===== config.mk =====
export PLATFORM = ihp-sg13g2
export DESIGN_NAME = pipe_shifter
export DESIGN_NICKNAME = d
export VERILOG_FILES = /design/src/rtl/shifter_pkg.sv /design/src/rtl/shift_stage.sv /design/src/rtl/pipe_shifter.sv
export SDC_FILE = /design/constraint.sdc
export NUM_CORES = 1
export LEC_CHECK = 0
export BUFFER_PORTS_ARGS = -buffer_cell sg13g2_buf_2
export CAP_MARGIN = 10
export CORE_MARGIN = 22
export CORE_UTILIZATION = 65
export CTS_BUF_LIST = sg13g2_buf_8
export DETAILED_ROUTE_END_ITERATION = 8
export PLACE_DENSITY = 0.94
export SETUP_SLACK_MARGIN = 0.2
export SKIP_CTS_REPAIR_TIMING = 1
export SLEW_MARGIN = 20
export SYNTH_ARGS = -nofsm -noshare
export SYNTH_HDL_FRONTEND = slang
export SYNTH_SLANG_ARGS = --single-unit

===== constraint.sdc =====
create_clock -name clock -period 5.4 [get_ports clock]
set_input_delay 1.08 -clock clock [delete_from_list [all_inputs] [get_ports clock]]
set_output_delay 1.08 -clock clock [all_outputs]
set_load 0.05 [all_outputs]

===== src/rtl/shifter_pkg.sv =====
// Shared types for the pipelined barrel shifter.
package shifter_pkg;

    typedef enum logic [1:0] {
        SH_SLL = 2'b00,
        SH_SRL = 2'b01,
        SH_SRA = 2'b10,
        SH_ROL = 2'b11
    } shift_mode_t;

endpackage


===== src/rtl/shift_stage.sv =====
// One barrel-shifter pipeline stage: conditionally shifts by a fixed AMOUNT and
// registers the result together with its side-band (amount, mode, sign).
module shift_stage
    import shifter_pkg::*;
#(
    parameter int WIDTH  = 16,
    parameter int AMOUNT = 1
) (
    input  logic                       i_clk,
    input  logic                       i_rst,
    input  logic                       i_ld,
    input  logic                       i_valid,
    input  logic [WIDTH-1:0]           i_data,
    input  logic [$clog2(WIDTH)-1:0]   i_by,
    input  shift_mode_t                i_mode,
    input  logic                       i_sign,
    output logic                       o_valid,
    output logic [WIDTH-1:0]           o_data,
    output logic [$clog2(WIDTH)-1:0]   o_by,
    output shift_mode_t                o_mode,
    output logic                       o_sign
);

    localparam int BIT = $clog2(AMOUNT);

    logic [WIDTH-1:0] w_shifted;
    logic [WIDTH-1:0] w_next;

    always_comb begin
        w_shifted = i_data;
        case (i_mode)
            SH_SLL:  w_shifted = i_data << AMOUNT;
            SH_SRL:  w_shifted = i_data >> AMOUNT;
            SH_SRA:  w_shifted = {{AMOUNT{i_sign}}, i_data[WIDTH-1:AMOUNT]};
            SH_ROL:  w_shifted = {i_data[WIDTH-1-AMOUNT:0], i_data[WIDTH-1 -: AMOUNT]};
            default: w_shifted = i_data;
        endcase
    end

    assign w_next = i_by[BIT] ? w_shifted : i_data;

    // Payload only loads with a real request, so a bubble never disturbs held data.
    always_ff @(posedge i_clk or posedge i_rst) begin
        if (i_rst) begin
            o_valid <= 1'b0;
            o_data  <= '0;
            o_by    <= '0;
            o_mode  <= SH_SLL;
            o_sign  <= 1'b0;
        end else if (i_ld) begin
            o_valid <= i_valid;
            if (i_valid) begin
                o_data <= w_next;
                o_by   <= i_by;
                o_mode <= i_mode;
                o_sign <= i_sign;
            end
        end
    end

endmodule


===== src/rtl/pipe_shifter.sv =====
// Pipelined barrel shifter with valid/ready flow control: one stage per
// shift-amount bit, MSB first, with full-throughput elastic handshaking.
module pipe_shifter
    import shifter_pkg::*;
#(
    parameter int WIDTH = 16
) (
    input  logic                       clock,
    input  logic                       reset,
    input  logic                       in_valid,
    output logic                       in_ready,
    input  logic [WIDTH-1:0]           v,
    input  logic [$clog2(WIDTH)-1:0]   by,
    input  shift_mode_t                mode,
    output logic                       out_valid,
    input  logic                       out_ready,
    output logic [WIDTH-1:0]           s
);

    localparam int SW = $clog2(WIDTH);

    logic [SW-1:0]    w_vld;
    logic [SW-1:0]    w_ld;
    logic [SW-1:0]    w_sign;
    logic [WIDTH-1:0] w_data [SW];
    logic [SW-1:0]    w_by   [SW];
    shift_mode_t      w_mode [SW];

    genvar k;
    generate
        for (k = 0; k < SW; k++) begin : g_stage
            // A stage may load when the consumer takes data or any stage from
            // here to the output is empty (a bubble will absorb the shift).
            assign w_ld[k] = out_ready | ~(&w_vld[SW-1:k]);

            if (k == 0) begin : g_first
                shift_stage #(.WIDTH(WIDTH), .AMOUNT(1 << (SW-1-k))) u_stage (
                    .i_clk   (clock),
                    .i_rst   (reset),
                    .i_ld    (w_ld[k]),
                    .i_valid (in_valid),
                    .i_data  (v),
                    .i_by    (by),
                    .i_mode  (mode),
                    .i_sign  (v[WIDTH-1]),
                    .o_valid (w_vld[k]),
                    .o_data  (w_data[k]),
                    .o_by    (w_by[k]),
                    .o_mode  (w_mode[k]),
                    .o_sign  (w_sign[k])
                );
            end else begin : g_rest
                shift_stage #(.WIDTH(WIDTH), .AMOUNT(1 << (SW-1-k))) u_stage (
                    .i_clk   (clock),
                    .i_rst   (reset),
                    .i_ld    (w_ld[k]),
                    .i_valid (w_vld[k-1]),
                    .i_data  (w_data[k-1]),
                    .i_by    (w_by[k-1]),
                    .i_mode  (w_mode[k-1]),
                    .i_sign  (w_sign[k-1]),
                    .o_valid (w_vld[k]),
                    .o_data  (w_data[k]),
                    .o_by    (w_by[k]),
                    .o_mode  (w_mode[k]),
                    .o_sign  (w_sign[k])
                );
            end
        end
    endgenerate

    assign in_ready  = w_ld[0];
    assign out_valid = w_vld[SW-1];
    assign s         = w_data[SW-1];

endmodule


* Word level (Yosys, flattened, before mapping)
Cells that the tools add are included.
** Operators by class
- Equal/unequal tests :: 12
- Multiplexer cells :: 8
- Reduce and logical (&&, ||, !) cells :: 11
- Bitwise operators :: 8
** Operator list (count)
- 16-bit case mux with 4 select lines :: 4
- 16-bit two-way mux :: 4
- 2-bit equality test, second input constant :: 8
- 2-bit AND reduction :: 5
- 2-bit by 1-bit equality test with 1-bit output, second input constant :: 4
- 2-bit logical NOT :: 4
- 1-bit NOT :: 4
- 1-bit bitwise OR :: 4
- 4-bit AND reduction :: 1
- 3-bit AND reduction :: 1
** Storage, ports and cells
- Output and inout port bits :: 18
- Input port bits :: 26
- Bits in registers :: 83
- Word-level logic and storage cells :: 56

* Logic depth before layout (Yosys ltp)
Gate-level depths: netlist of the first run.
- Depth after elaboration :: 4
- Mapped depth :: 7
- Depth with buffers taken out :: 4

* Modules after synthesis
A second synthesis of the first run with hierarchy kept.
** Second synthesis, totals
- Cell total of the unflattened synthesis :: 557
- Area total of the unflattened synthesis :: 9666.8 um2
** Modules (own cells, without submodules)
- shift_stage at g_stage[2].g_rest.u_stage :: area each 2545.6 um2, cells each 147, instances 1
- shift_stage at g_stage[3].g_rest.u_stage :: area each 2511.1 um2, cells each 147, instances 1
- shift_stage at g_stage[1].g_rest.u_stage :: area each 2471.2 um2, cells each 147, instances 1
- shift_stage at g_stage[0].g_first.u_stage :: area each 2093.5 um2, cells each 111, instances 1
- pipe_shifter :: area each 45.4 um2, cells each 5, instances 1

* Worst setup path after synthesis of the first run
Ideal clock, no wire load.
- Path type :: input to output
- Start :: input port out_ready
- End :: output port in_ready
- Arrival :: 1.494 ns
- Path buffers :: 1
- Slack :: 2.826 ns
- Stages :: 3
- Cells stage by stage :: nor2b_2 nand3_1 buf_1
** Between the ends
- Cells in the longest elaborated chain, start to end :: 1
** RTL lines
- start: declaration :: line pipe_shifter.sv:16 : input logic out_ready,
- 1-bit bitwise OR :: line pipe_shifter.sv:34 : assign w_ld[k] = out_ready | ~(&w_vld[SW-1:k]);
- end: declaration :: line pipe_shifter.sv:11 : output logic in_ready,
No other way between the ends.

* Worst setup path after layout of the first run
Ends and elaborated chain as after synthesis.

==> impl_results.md, run 1 <==
* Status: finished with violations
* Violated checks: max-fanout violations
* Wire per inst at 24.20 um
* Commonest non-fill, non-tap cells in the layout: o21ai_1, dfrbpq_1, nand2_1
* Nets at 608
* N_diodes at 0
* Register area share after synthesis at 47.87%
* HP Class: reg -> reg
* Root Driver: buf_8
* Critical path endpoint category: output port
* Layout cell share with drive strength beyond 1 at 13.49%
* Post-DP HPWL at 11320 um
* Initial core utilization at 65.57%
* Die X at 158.3 um
* I/O Pins at 44
* Area after DPL at 8883 um2
* FILL cells at 553
* Fmax at 356.9 MHz
* Row count at 30
* Largest net degree at the start of global routing at 17
* Initial antenna violation count at 0
* Syn Nets at 532
* Count of warnings emitted by yosys at 1
* Storage cell area at 4066 um2
* Mapped Cells at 506
* Final hold vios at 0
* Die H at 158.3 um
* Die area at 25070 um2
* Worst VDD drop at 0.003846 V
* Drt total wl at 14350 um
* Clock latency on the worst-skew pair at 0.23 ns
* Synth top area share at 47.87%
* Max-fanout violation count at 1
* CTS tree: done
* Slew Limit Fails at 0
* Critical Path RT at 4.32 ns
* Critical setup path kind: in -> out
* Synth Register Bits at 83
* Lkg Pwr at 293.0 nW
* Max-Slew Margin vs Limit at 81.71%
* Arrival @ worst endpoint at 1.72 ns
* CTS H-tree lvls at 4
* TAP cells at 0
* Clock transition at path regs at 0.03 ns
* Synthesized area per cell at 16.79 um2
* Port Buffers at 43
* Routed vias at 3943
* Multi-input logic area at 3986 um2
* Final period utilization at 51.88%
* Gp weighted congestion at 0.5367
* DRT Pass-1 Iters at 4
* Final setup viols at 0
* Num CTS Buffers at 17
* Fin Hold WS at 0.2820 ns
* Final instance area at 9355 um2
* CP Max Fanout at 4
* Worst Tran Pin Value at 0.4585 ns
* First-pass GRT wire length at 22530 um
* RSZ-0062 raised after global routing: no
* ANT nets after route at 0
* DRT iter0 DRCs at 266
* Commonest non-fill, non-tap cell in the layout: o21ai_1
* Cell area after synthesis at 8495 um2
* Top cells by area, synth: dfrbpq_1, mux2_1, o21ai_1
* Routed vias/inst at 6.649
* Area Overhead vs Synth at 10.12%
* Pwr/cell area at 252.3 nW/um2
* Post-synth cell types at 22
* Vias in the first global route at 3668
* Crit start category: primary input
* Setup Skew at 0.008625 ns
* CORE AREA at 12950 um2
* Max Root-Sink Buffers at 2
* Tot GR Track Use at 7.891%
* Sink Count at 83
* Drc violations at 0
* Final min period at 2.802 ns
* Total congestion overflow at 0
* Max cap viols at 0
* Largest area contributor in the netlist: dfrbpq_1
* Total negative slack at 0 ns
layer usage:
layer	wire (um)	GRT usage, %	vias to the layer above	part of all wire, %
Metal5	0	0	-	0
Metal4	882	0.5254	0	6.1
Metal3	5455	10.38	186	38
Metal2	8015	22.20	1758	56
Metal1	-	-	1999	-
state kept, by name, summed over array words and instances (netlist names):
| register | flops |
|---|---|
| g_stage.g_rest.u_stage.o_data | 48 |
| g_stage.g_first.u_stage.o_data | 16 |
| g_stage.g_rest.u_stage.o_mode | 4 |
| g_stage.g_first.u_stage.o_by | 3 |
| g_stage.g_rest.u_stage.o_by | 3 |
| g_stage.g_rest.u_stage.o_valid | 3 |
| g_stage.g_first.u_stage.o_mode | 2 |
| g_stage.g_rest.u_stage.o_sign | 2 |
| g_stage.g_first.u_stage.o_sign | 1 |
| g_stage.g_first.u_stage.o_valid | 1 |
final timing paths:
path	start	to	slack, ns	depth (start not counted)
max reg2reg	g_stage[3].g_rest.u_stage.o_valid	g_stage[0].g_first.u_stage.o_data[15]	3.93	6
max	out_ready	in_ready	2.60	4
min reg2reg	g_stage[3].g_rest.u_stage.o_data[3]	g_stage[3].g_rest.u_stage.o_data[3]	0.28	2
min	g_stage[3].g_rest.u_stage.o_data[3]	g_stage[3].g_rest.u_stage.o_data[3]	0.28	2
max in group asynchronous	reset	g_stage[2].g_rest.u_stage.o_data[12]	3.14	7
min in group asynchronous	reset	g_stage[0].g_first.u_stage.o_data[4]	1.14	2
stage by stage:
| stage | setup slack, ns | utilization, % | std cells | power (mW) |
|---|---|---|---|---|
| after floorplan | 2.674 | - | 506 | 1.826 |
| after global placement | 2.631 | 68.57 | 563 | 1.919 |
| after detailed placement | 2.580 | 68.57 | 563 | 1.962 |
| after CTS | 2.578 | 72.21 | 593 | 2.365 |
| after global routing | 2.537 | 72.21 | 593 | 2.461 |
| final | 2.598 | 72.21 | 593 | 2.360 |
synthesized netlist by cell type:
| master | count |
|---|---|
| a21oi_1 | 39 |
| a22oi_1 | 16 |
| and2_1 | 9 |
| buf_1 | 22 |
| buf_2 | 14 |
| buf_4 | 4 |
| buf_8 | 3 |
| dfrbpq_1 | 83 |
| inv_1 | 5 |
| mux2_1 | 59 |
| mux2_2 | 8 |
| nand2_1 | 64 |
| nand2b_1 | 9 |
| nand3_1 | 7 |
| nand4_1 | 1 |
| nor2_1 | 4 |
| nor2_2 | 3 |
| nor2b_1 | 27 |
| nor2b_2 | 9 |
| o21ai_1 | 117 |
| xnor2_1 | 1 |
| xor2_1 | 2 |
worst max-delay path, stage by stage:
cell and delay (ns):
buf_2 0.06, nor2b_2 0.09, nand3_1 0.27, buf_2 0.21
layout make-up:
cell class / instances / share of cell area, %
clock inverters: 13 / 0.7564
flip-flops and latches: 83 / 43.46
multi-input cells: 375 / 42.61
clock buffers: 17 / 4.286
repair buffers: 100 / 8.592
inverters: 5 / 0.2909
logic make-up after synthesis:
kind of cell | count (synthesis) | synth area share, %
AO/OA/AOI/OAI | 172 | 18.70
AND/OR/NAND/NOR | 133 | 13.22
flip-flops | 83 | 47.87
multiplexers | 67 | 14.48
buffers and inverters | 48 | 5.212
XOR/XNOR | 3 | 0.5126
where the power goes:
part           switching (mW)  internal (mW)  total [mW]
Clock                   0.158          0.236       0.395
Sequential              0.130           1.10        1.23
Combinational           0.378          0.353       0.731
No activity file was read; power rests on OpenSTA's default activity.
==> run 2: changes to the inputs <==
--- a/config.mk
+++ b/config.mk
@@ -8,10 +8,10 @@
 export BUFFER_PORTS_ARGS = -buffer_cell sg13g2_buf_2
 export CAP_MARGIN = 10
 export CORE_MARGIN = 22
-export CORE_UTILIZATION = 65
+export CORE_UTILIZATION = 61
 export CTS_BUF_LIST = sg13g2_buf_8
 export DETAILED_ROUTE_END_ITERATION = 8
-export PLACE_DENSITY = 0.94
+export PLACE_DENSITY = 0.9
 export SETUP_SLACK_MARGIN = 0.2
 export SKIP_CTS_REPAIR_TIMING = 1
 export SLEW_MARGIN = 20
==> constraint.sdc (replaced) <==
create_clock -name clock -period 2.7 [get_ports clock]
set_input_delay 0.54 -clock clock [delete_from_list [all_inputs] [get_ports clock]]
set_output_delay 0.54 -clock clock [all_outputs]
set_load 0.05 [all_outputs]
==> impl_results.md, run 2 (synthesis gave the netlist of run 1 again) <==
* Die X at 162.0 um (was 158.3 um)
* Initial core utilization at 61.65% (was 65.57%)
* First-pass GRT wire length at 22390 um (was 22530 um)
* Largest net degree at the start of global routing at 17 (unchanged)
* DRT Pass-1 Iters at 4 (unchanged)
* Vias in the first global route at 3659 (was 3668)
* ANT nets after route at 0 (unchanged)
* Sink Count at 83 (unchanged)
* TAP cells at 0 (unchanged)
* Fmax at 549.8 MHz
* Violated checks: max-fanout violations (unchanged)
* Critical setup path kind: in -> out (unchanged)
* Pre-CTS setup slack at 0.8712 ns (was 2.580 ns)
* Critical Path RT at 2.16 ns (was 4.32 ns)
* Die H at 162.0 um (was 158.3 um)
* Routed vias at 3896 (was 3943)
* Lkg Pwr at 343.1 nW (was 293.0 nW)
* Crit start category: primary input (unchanged)
* Slew Limit Fails at 0 (unchanged)
* Hold path start: g_stage[3].g_rest.u_stage.o_data[15] (was g_stage[3].g_rest.u_stage.o_data[3])
* Commonest non-fill, non-tap cell in the layout: o21ai_1 (unchanged)
* Worst Tran Pin Value at 0.4838 ns (was 0.4585 ns)
* Top flop regs: g_stage.g_rest.u_stage.o_data: 48 flops, g_stage.g_first.u_stage.o_data: 16 flops, g_stage.g_rest.u_stage.o_mode: 4 flops (unchanged)
* Pwr/cell area at 501.0 nW/um2 (was 252.3 nW/um2)
* Setup ws final at 0.8811 ns (was 2.598 ns)
* Drt total wl at 13600 um (was 14350 um)
* Largest reg by FF count: g_stage.g_rest.u_stage.o_data (unchanged)
* Area Overhead vs Synth at 10.04% (was 10.12%)
* Worst VDD drop at 0.006481 V (was 0.003846 V)
* Total congestion overflow at 0 (unchanged)
* Final hold vios at 0 (unchanged)
* Status: finished with violations (unchanged)
* Tot GR Track Use at 7.261% (was 7.891%)
* Routed vias/inst at 6.581 (was 6.649)
* Drc violations at 0 (unchanged)
* Max-fanout violation count at 1 (unchanged)
* R2R cell count at 6 (unchanged)
* RSZ-0062 raised after global routing: no (unchanged)
* CP Max Fanout at 8 (was 4)
* Gp weighted congestion at 0.5208 (was 0.5367)
* Nets at 607 (was 608)
* Num CTS Buffers at 17 (unchanged)
* Final period utilization at 67.37%
* Clock transition at path regs at 0.03 ns (about the same)
* Layout cell share with drive strength beyond 1 at 13.51% (was 13.49%)
* I/O Pins at 44 (unchanged)
* Die area at 26250 um2 (was 25070 um2)
* CORE AREA at 13780 um2 (was 12950 um2)
* Arrival @ worst endpoint at 1.28 ns (was 1.72 ns)
* Root Driver: buf_8 (unchanged)
* Wire per inst at 22.97 um (was 24.20 um)
* WHS Path Cells at 2 (unchanged)
* Commonest non-fill, non-tap cells in the layout: o21ai_1, dfrbpq_1, nand2_1 (unchanged)
* Port Buffers at 43 (unchanged)
* N_diodes at 0 (unchanged)
* CTS tree: done (unchanged)
* Total power at 4.683 mW (was 2.360 mW)
* Initial antenna violation count at 0 (unchanged)
* Max cap viols at 0 (unchanged)
* Number of flip-flops in the largest register at 48 (unchanged)
* Setup Skew at 0.003362 ns (was 0.008625 ns)
* R2R setup slack at 1.35 ns (was 3.93 ns)
* Worst Hold End: g_stage[3].g_rest.u_stage.o_data[15] (was g_stage[3].g_rest.u_stage.o_data[3])
* Row count at 31 (was 30)
* CTS H-tree lvls at 4 (unchanged)
* Final min period at 1.819 ns
* Worst r2r src: g_stage[3].g_rest.u_stage.o_valid (unchanged)
* Post-DP HPWL at 10850 um (was 11320 um)
* Max-Slew Margin vs Limit at 80.71% (was 81.71%)
* RR Endpoint: g_stage[0].g_first.u_stage.o_by[1] (was g_stage[0].g_first.u_stage.o_data[15])
* HP Class: reg -> reg (unchanged)
* Area after DPL at 8876 um2 (was 8883 um2)
* DRT iter0 DRCs at 286 (was 266)
* Total negative slack at 0 ns (unchanged)
* Clock latency on the worst-skew pair at 0.23 ns (about the same)
* Final setup viols at 0 (unchanged)
* Critical path endpoint category: output port (unchanged)
* Max Root-Sink Buffers at 2 (unchanged)
* Final instance area at 9348 um2 (was 9355 um2)
* FILL cells at 634 (was 553)
==> run 2: cell count changes in the layout (fill, tap and decap cells not counted), sizes merged <==
cell,delta
buf,-1
==> run 2: stage by stage <==
step / std cells / util [%] / hold slack, ns
5_1_grt: 592 / 67.83 / 0.2977
6_report: 592 / 67.83 / 0.2816
3_3_place_gp: 562 / 64.41 / 0.2706
4_1_cts: 592 / 67.83 / 0.2849
2_1_floorplan: 506 / - / 0.2725
3_5_place_dp: 562 / 64.41 / 0.2758
==> run 2: area by class of cell <==
| cell class | count | area [um2] | share of cell area, % |
|---|---|---|---|
| Sequential cell | 83 | 4066 | 43.50 |
| Multi-Input combinational cell | 375 | 3986 | 42.64 |
| Timing Repair Buffer | 99 | 796.5 | 8.521 |
| Clock buffer | 17 | 401.0 | 4.290 |
| Clock inverter | 13 | 70.76 | 0.7570 |
| Inverter | 5 | 27.22 | 0.2911 |
==> run 2: report_power, final <==
group          internal, mW  switching (mW)  total [mW]
registers              2.21           0.255        2.46
logic                 0.708           0.733        1.44
clock network         0.472           0.305       0.778
total                  3.39            1.29        4.68
==> run 2: worst max-delay path: stages <==
cell and delay (ns):
buf_2 0.06, nor2b_2 0.09, nand3_1 0.20, buf_1 0.21
buf_2 0.18
==> run 2: per-layer routing <==
layer   track usage, %  up-vias  wire length (um)
Metal5               0        -                20
Metal2           20.05     1739              7459
Metal1               -     1998                 -
Metal3           10.19      157              5356
Metal4         0.01745        2               764
==> run 2: worst max path at each step <==
stage / startpoint / endpoint / slack, ns / depth (start not counted)
2_1_floorplan: reset / g_stage[0].g_first.u_stage.o_by[0] / 0.51 / 1
3_3_place_gp: out_ready / in_ready / 0.90 / 5
4_1_cts: out_ready / in_ready / 0.87 / 5
6_report: out_ready / in_ready / 0.88 / 5
5_1_grt: out_ready / in_ready / 0.82 / 5
3_5_place_dp: out_ready / in_ready / 0.87 / 5
==> run 3: changes to the inputs <==
==> constraint.sdc (replaced) <==
create_clock -name clock -period 1.9 [get_ports clock]
set_input_delay 0.38 -clock clock [delete_from_list [all_inputs] [get_ports clock]]
set_output_delay 0.38 -clock clock [all_outputs]
set_load 0.05 [all_outputs]
==> impl_results.md, run 3 (synthesis gave the netlist of run 1 again) <==
* Clock transition at path regs at 0.03 ns (about the same)
* Slew Limit Fails at 0 (unchanged)
* Max Root-Sink Buffers at 2 (unchanged)
* Total negative slack at 0 ns (unchanged)
* Max cap viols at 0 (unchanged)
* Routed vias at 3898 (was 3896)
* CTS tree: done (unchanged)
* Max-fanout violation count at 1 (unchanged)
* Lkg Pwr at 339.6 nW (was 343.1 nW)
* HP Class: reg -> reg (unchanged)
* Max-Slew Margin vs Limit at 80.13% (was 80.71%)
* Power Internal at 4.818 mW (was 3.389 mW)
* Final setup viols at 0 (unchanged)
* Largest reg by FF count: g_stage.g_rest.u_stage.o_data (unchanged)
* Vias in the first global route at 3679 (was 3659)
* Critical setup path kind: reg -> reg (was in -> out)
* Port Buffers at 43 (unchanged)
* R2R setup slack at 0.54 ns (was 1.35 ns)
* Commonest non-fill, non-tap cell in the layout: o21ai_1 (unchanged)
* Nets at 613 (was 607)
* Total congestion overflow at 0 (unchanged)
* Crit path capture: g_stage[3].g_rest.u_stage.o_data[5] (was in_ready)
* DRT iter0 DRCs at 309 (was 286)
* Fmax at 733.0 MHz
* P_sw at 1.867 mW (was 1.294 mW)
* Initial core utilization at 61.65% (unchanged)
* Crit start category: flip-flop (was primary input)
* Die H at 162.0 um (unchanged)
* Row count at 31 (unchanged)
* Fin Hold WS at 0.2790 ns (was 0.2816 ns)
* TAP cells at 0 (unchanged)
* Combinational power share at 30.9% (was 30.8%)
* CP Max Fanout at 8 (unchanged)
* R2R cell count at 5 (was 6)
* ANT nets after route at 0 (unchanged)
* Initial antenna violation count at 0 (unchanged)
* Final min period at 1.364 ns
* Die area at 26250 um2 (unchanged)
* Setup ws final at 0.5358 ns (was 0.8811 ns)
* Largest net degree at the start of global routing at 17 (unchanged)
* Commonest non-fill, non-tap cells in the layout: o21ai_1, dfrbpq_1, nand2_1 (unchanged)
* Wire per inst at 23.49 um (was 22.97 um)
* Drt total wl at 14050 um (was 13600 um)
* Worst Tran Pin Value at 0.4981 ns (was 0.4838 ns)
* Sequential share of power at 52.5% (was 52.6%)
* N_diodes at 0 (unchanged)
* CORE AREA at 13780 um2 (unchanged)
* RR Endpoint: g_stage[3].g_rest.u_stage.o_data[5] (was g_stage[0].g_first.u_stage.o_by[1])
* I/O Pins at 44 (unchanged)
* Post-DP HPWL at 11060 um (was 10850 um)
* Sw frac at 27.92% (was 27.63%)
* FILL cells at 641 (was 634)
* Num CTS Buffers at 17 (unchanged)
* Routed vias/inst at 6.518 (was 6.581)
* Tot GR Track Use at 7.485% (was 7.261%)
* Violated checks: max-fanout violations (unchanged)
* Gp weighted congestion at 0.5337 (was 0.5208)
* Final Core Density at 68.18% (was 67.83%)
* Total power at 6.685 mW (was 4.683 mW)
* Clock latency on the worst-skew pair at 0.23 ns (about the same)
* Drc violations at 0 (unchanged)
* Setup Skew at 0.003815 ns (was 0.003362 ns)
* Worst r2r src: g_stage[2].g_rest.u_stage.o_mode[0] (was g_stage[3].g_rest.u_stage.o_valid)
* Clock network power share at 16.6% (about the same)
* Top flop regs: g_stage.g_rest.u_stage.o_data: 48 flops, g_stage.g_first.u_stage.o_data: 16 flops, g_stage.g_rest.u_stage.o_mode: 4 flops (unchanged)
* Arrival @ worst endpoint at 1.47 ns (was 1.28 ns)
* Final period utilization at 71.80%
* Number of flip-flops in the largest register at 48 (unchanged)
* Pre-CTS setup slack at 0.4267 ns (was 0.8712 ns)
* Area Overhead vs Synth at 10.59% (was 10.04%)
* Worst VDD drop at 0.007955 V (was 0.006481 V)
* Die X at 162.0 um (unchanged)
* Pwr/cell area at 711.6 nW/um2 (was 501.0 nW/um2)
* Layout cell share with drive strength beyond 1 at 13.71% (was 13.51%)
* Critical path endpoint category: flip-flop (was output port)
* First-pass GRT wire length at 22870 um (was 22390 um)
* CP Launch Point: g_stage[2].g_rest.u_stage.o_mode[0] (was out_ready)
* Final hold vios at 0 (unchanged)
* Status: finished with violations (unchanged)
* RSZ-0062 raised after global routing: no (unchanged)
* Sink Count at 83 (unchanged)
* DRT Pass-1 Iters at 4 (unchanged)
* Critical Path RT at 2.01 ns (was 2.16 ns)
* CTS H-tree lvls at 4 (unchanged)
* Root Driver: buf_8 (unchanged)
run 3: through the flow:
stage                     area [um2]  instances
after floorplan                 8497        506
after global placement          8923        568
after detailed placement        8923        568
after CTS                       9395        598
after global routing            9395        598
final                           9395        598
run 3: final cells by class:
class | count | area (um2) | share of cell area (%)
clock buffers | 17 | 401.0 | 4.268
clock inverters | 13 | 70.76 | 0.7532
inverters | 5 | 29.03 | 0.3090
multi-input cells | 375 | 3986 | 42.43
flip-flops and latches | 83 | 4066 | 43.28
repair buffers | 105 | 841.9 | 8.961
run 3: layer usage:
metal,GRT usage (%),wire length [um]
Metal2,21.10,7673
Metal3,10.10,5567
Metal4,0.1222,782
Metal5,0,21
run 3: how the worst min path moves through the flow:
stage	from	endpoint	slack (ns)	cells past startpoint
CTS	g_stage[3].g_rest.u_stage.o_data[11]	g_stage[3].g_rest.u_stage.o_data[11]	0.28	2
global route	g_stage[3].g_rest.u_stage.o_data[11]	g_stage[3].g_rest.u_stage.o_data[11]	0.29	2
floorplan	g_stage[0].g_first.u_stage.o_data[0]	g_stage[0].g_first.u_stage.o_data[0]	0.27	2
detailed placement	g_stage[3].g_rest.u_stage.o_data[11]	g_stage[3].g_rest.u_stage.o_data[11]	0.28	2
finish	g_stage[3].g_rest.u_stage.o_data[11]	g_stage[3].g_rest.u_stage.o_data[11]	0.28	2
global placement	g_stage[3].g_rest.u_stage.o_data[10]	g_stage[3].g_rest.u_stage.o_data[10]	0.27	2
run 3: power by group through the flow:
stage                     Sequential (mW)  Combinational, mW  Clock (mW)
final                                3.51               2.06        1.11
after global routing                 3.57               2.24        1.21
after CTS                            3.51               2.06        1.14
after detailed placement             3.53               2.05           0
after global placement               3.50               1.98           0
after floorplan                      3.63               1.55           0
run 3: critical path, stage by stage, from the launching register on:
cell	delay, ns
dfrbpq_1	0.25
xnor2_1	0.34
buf_1	0.29
mux2_2	0.24
nor2b_2	0.06
o21ai_1	0.07
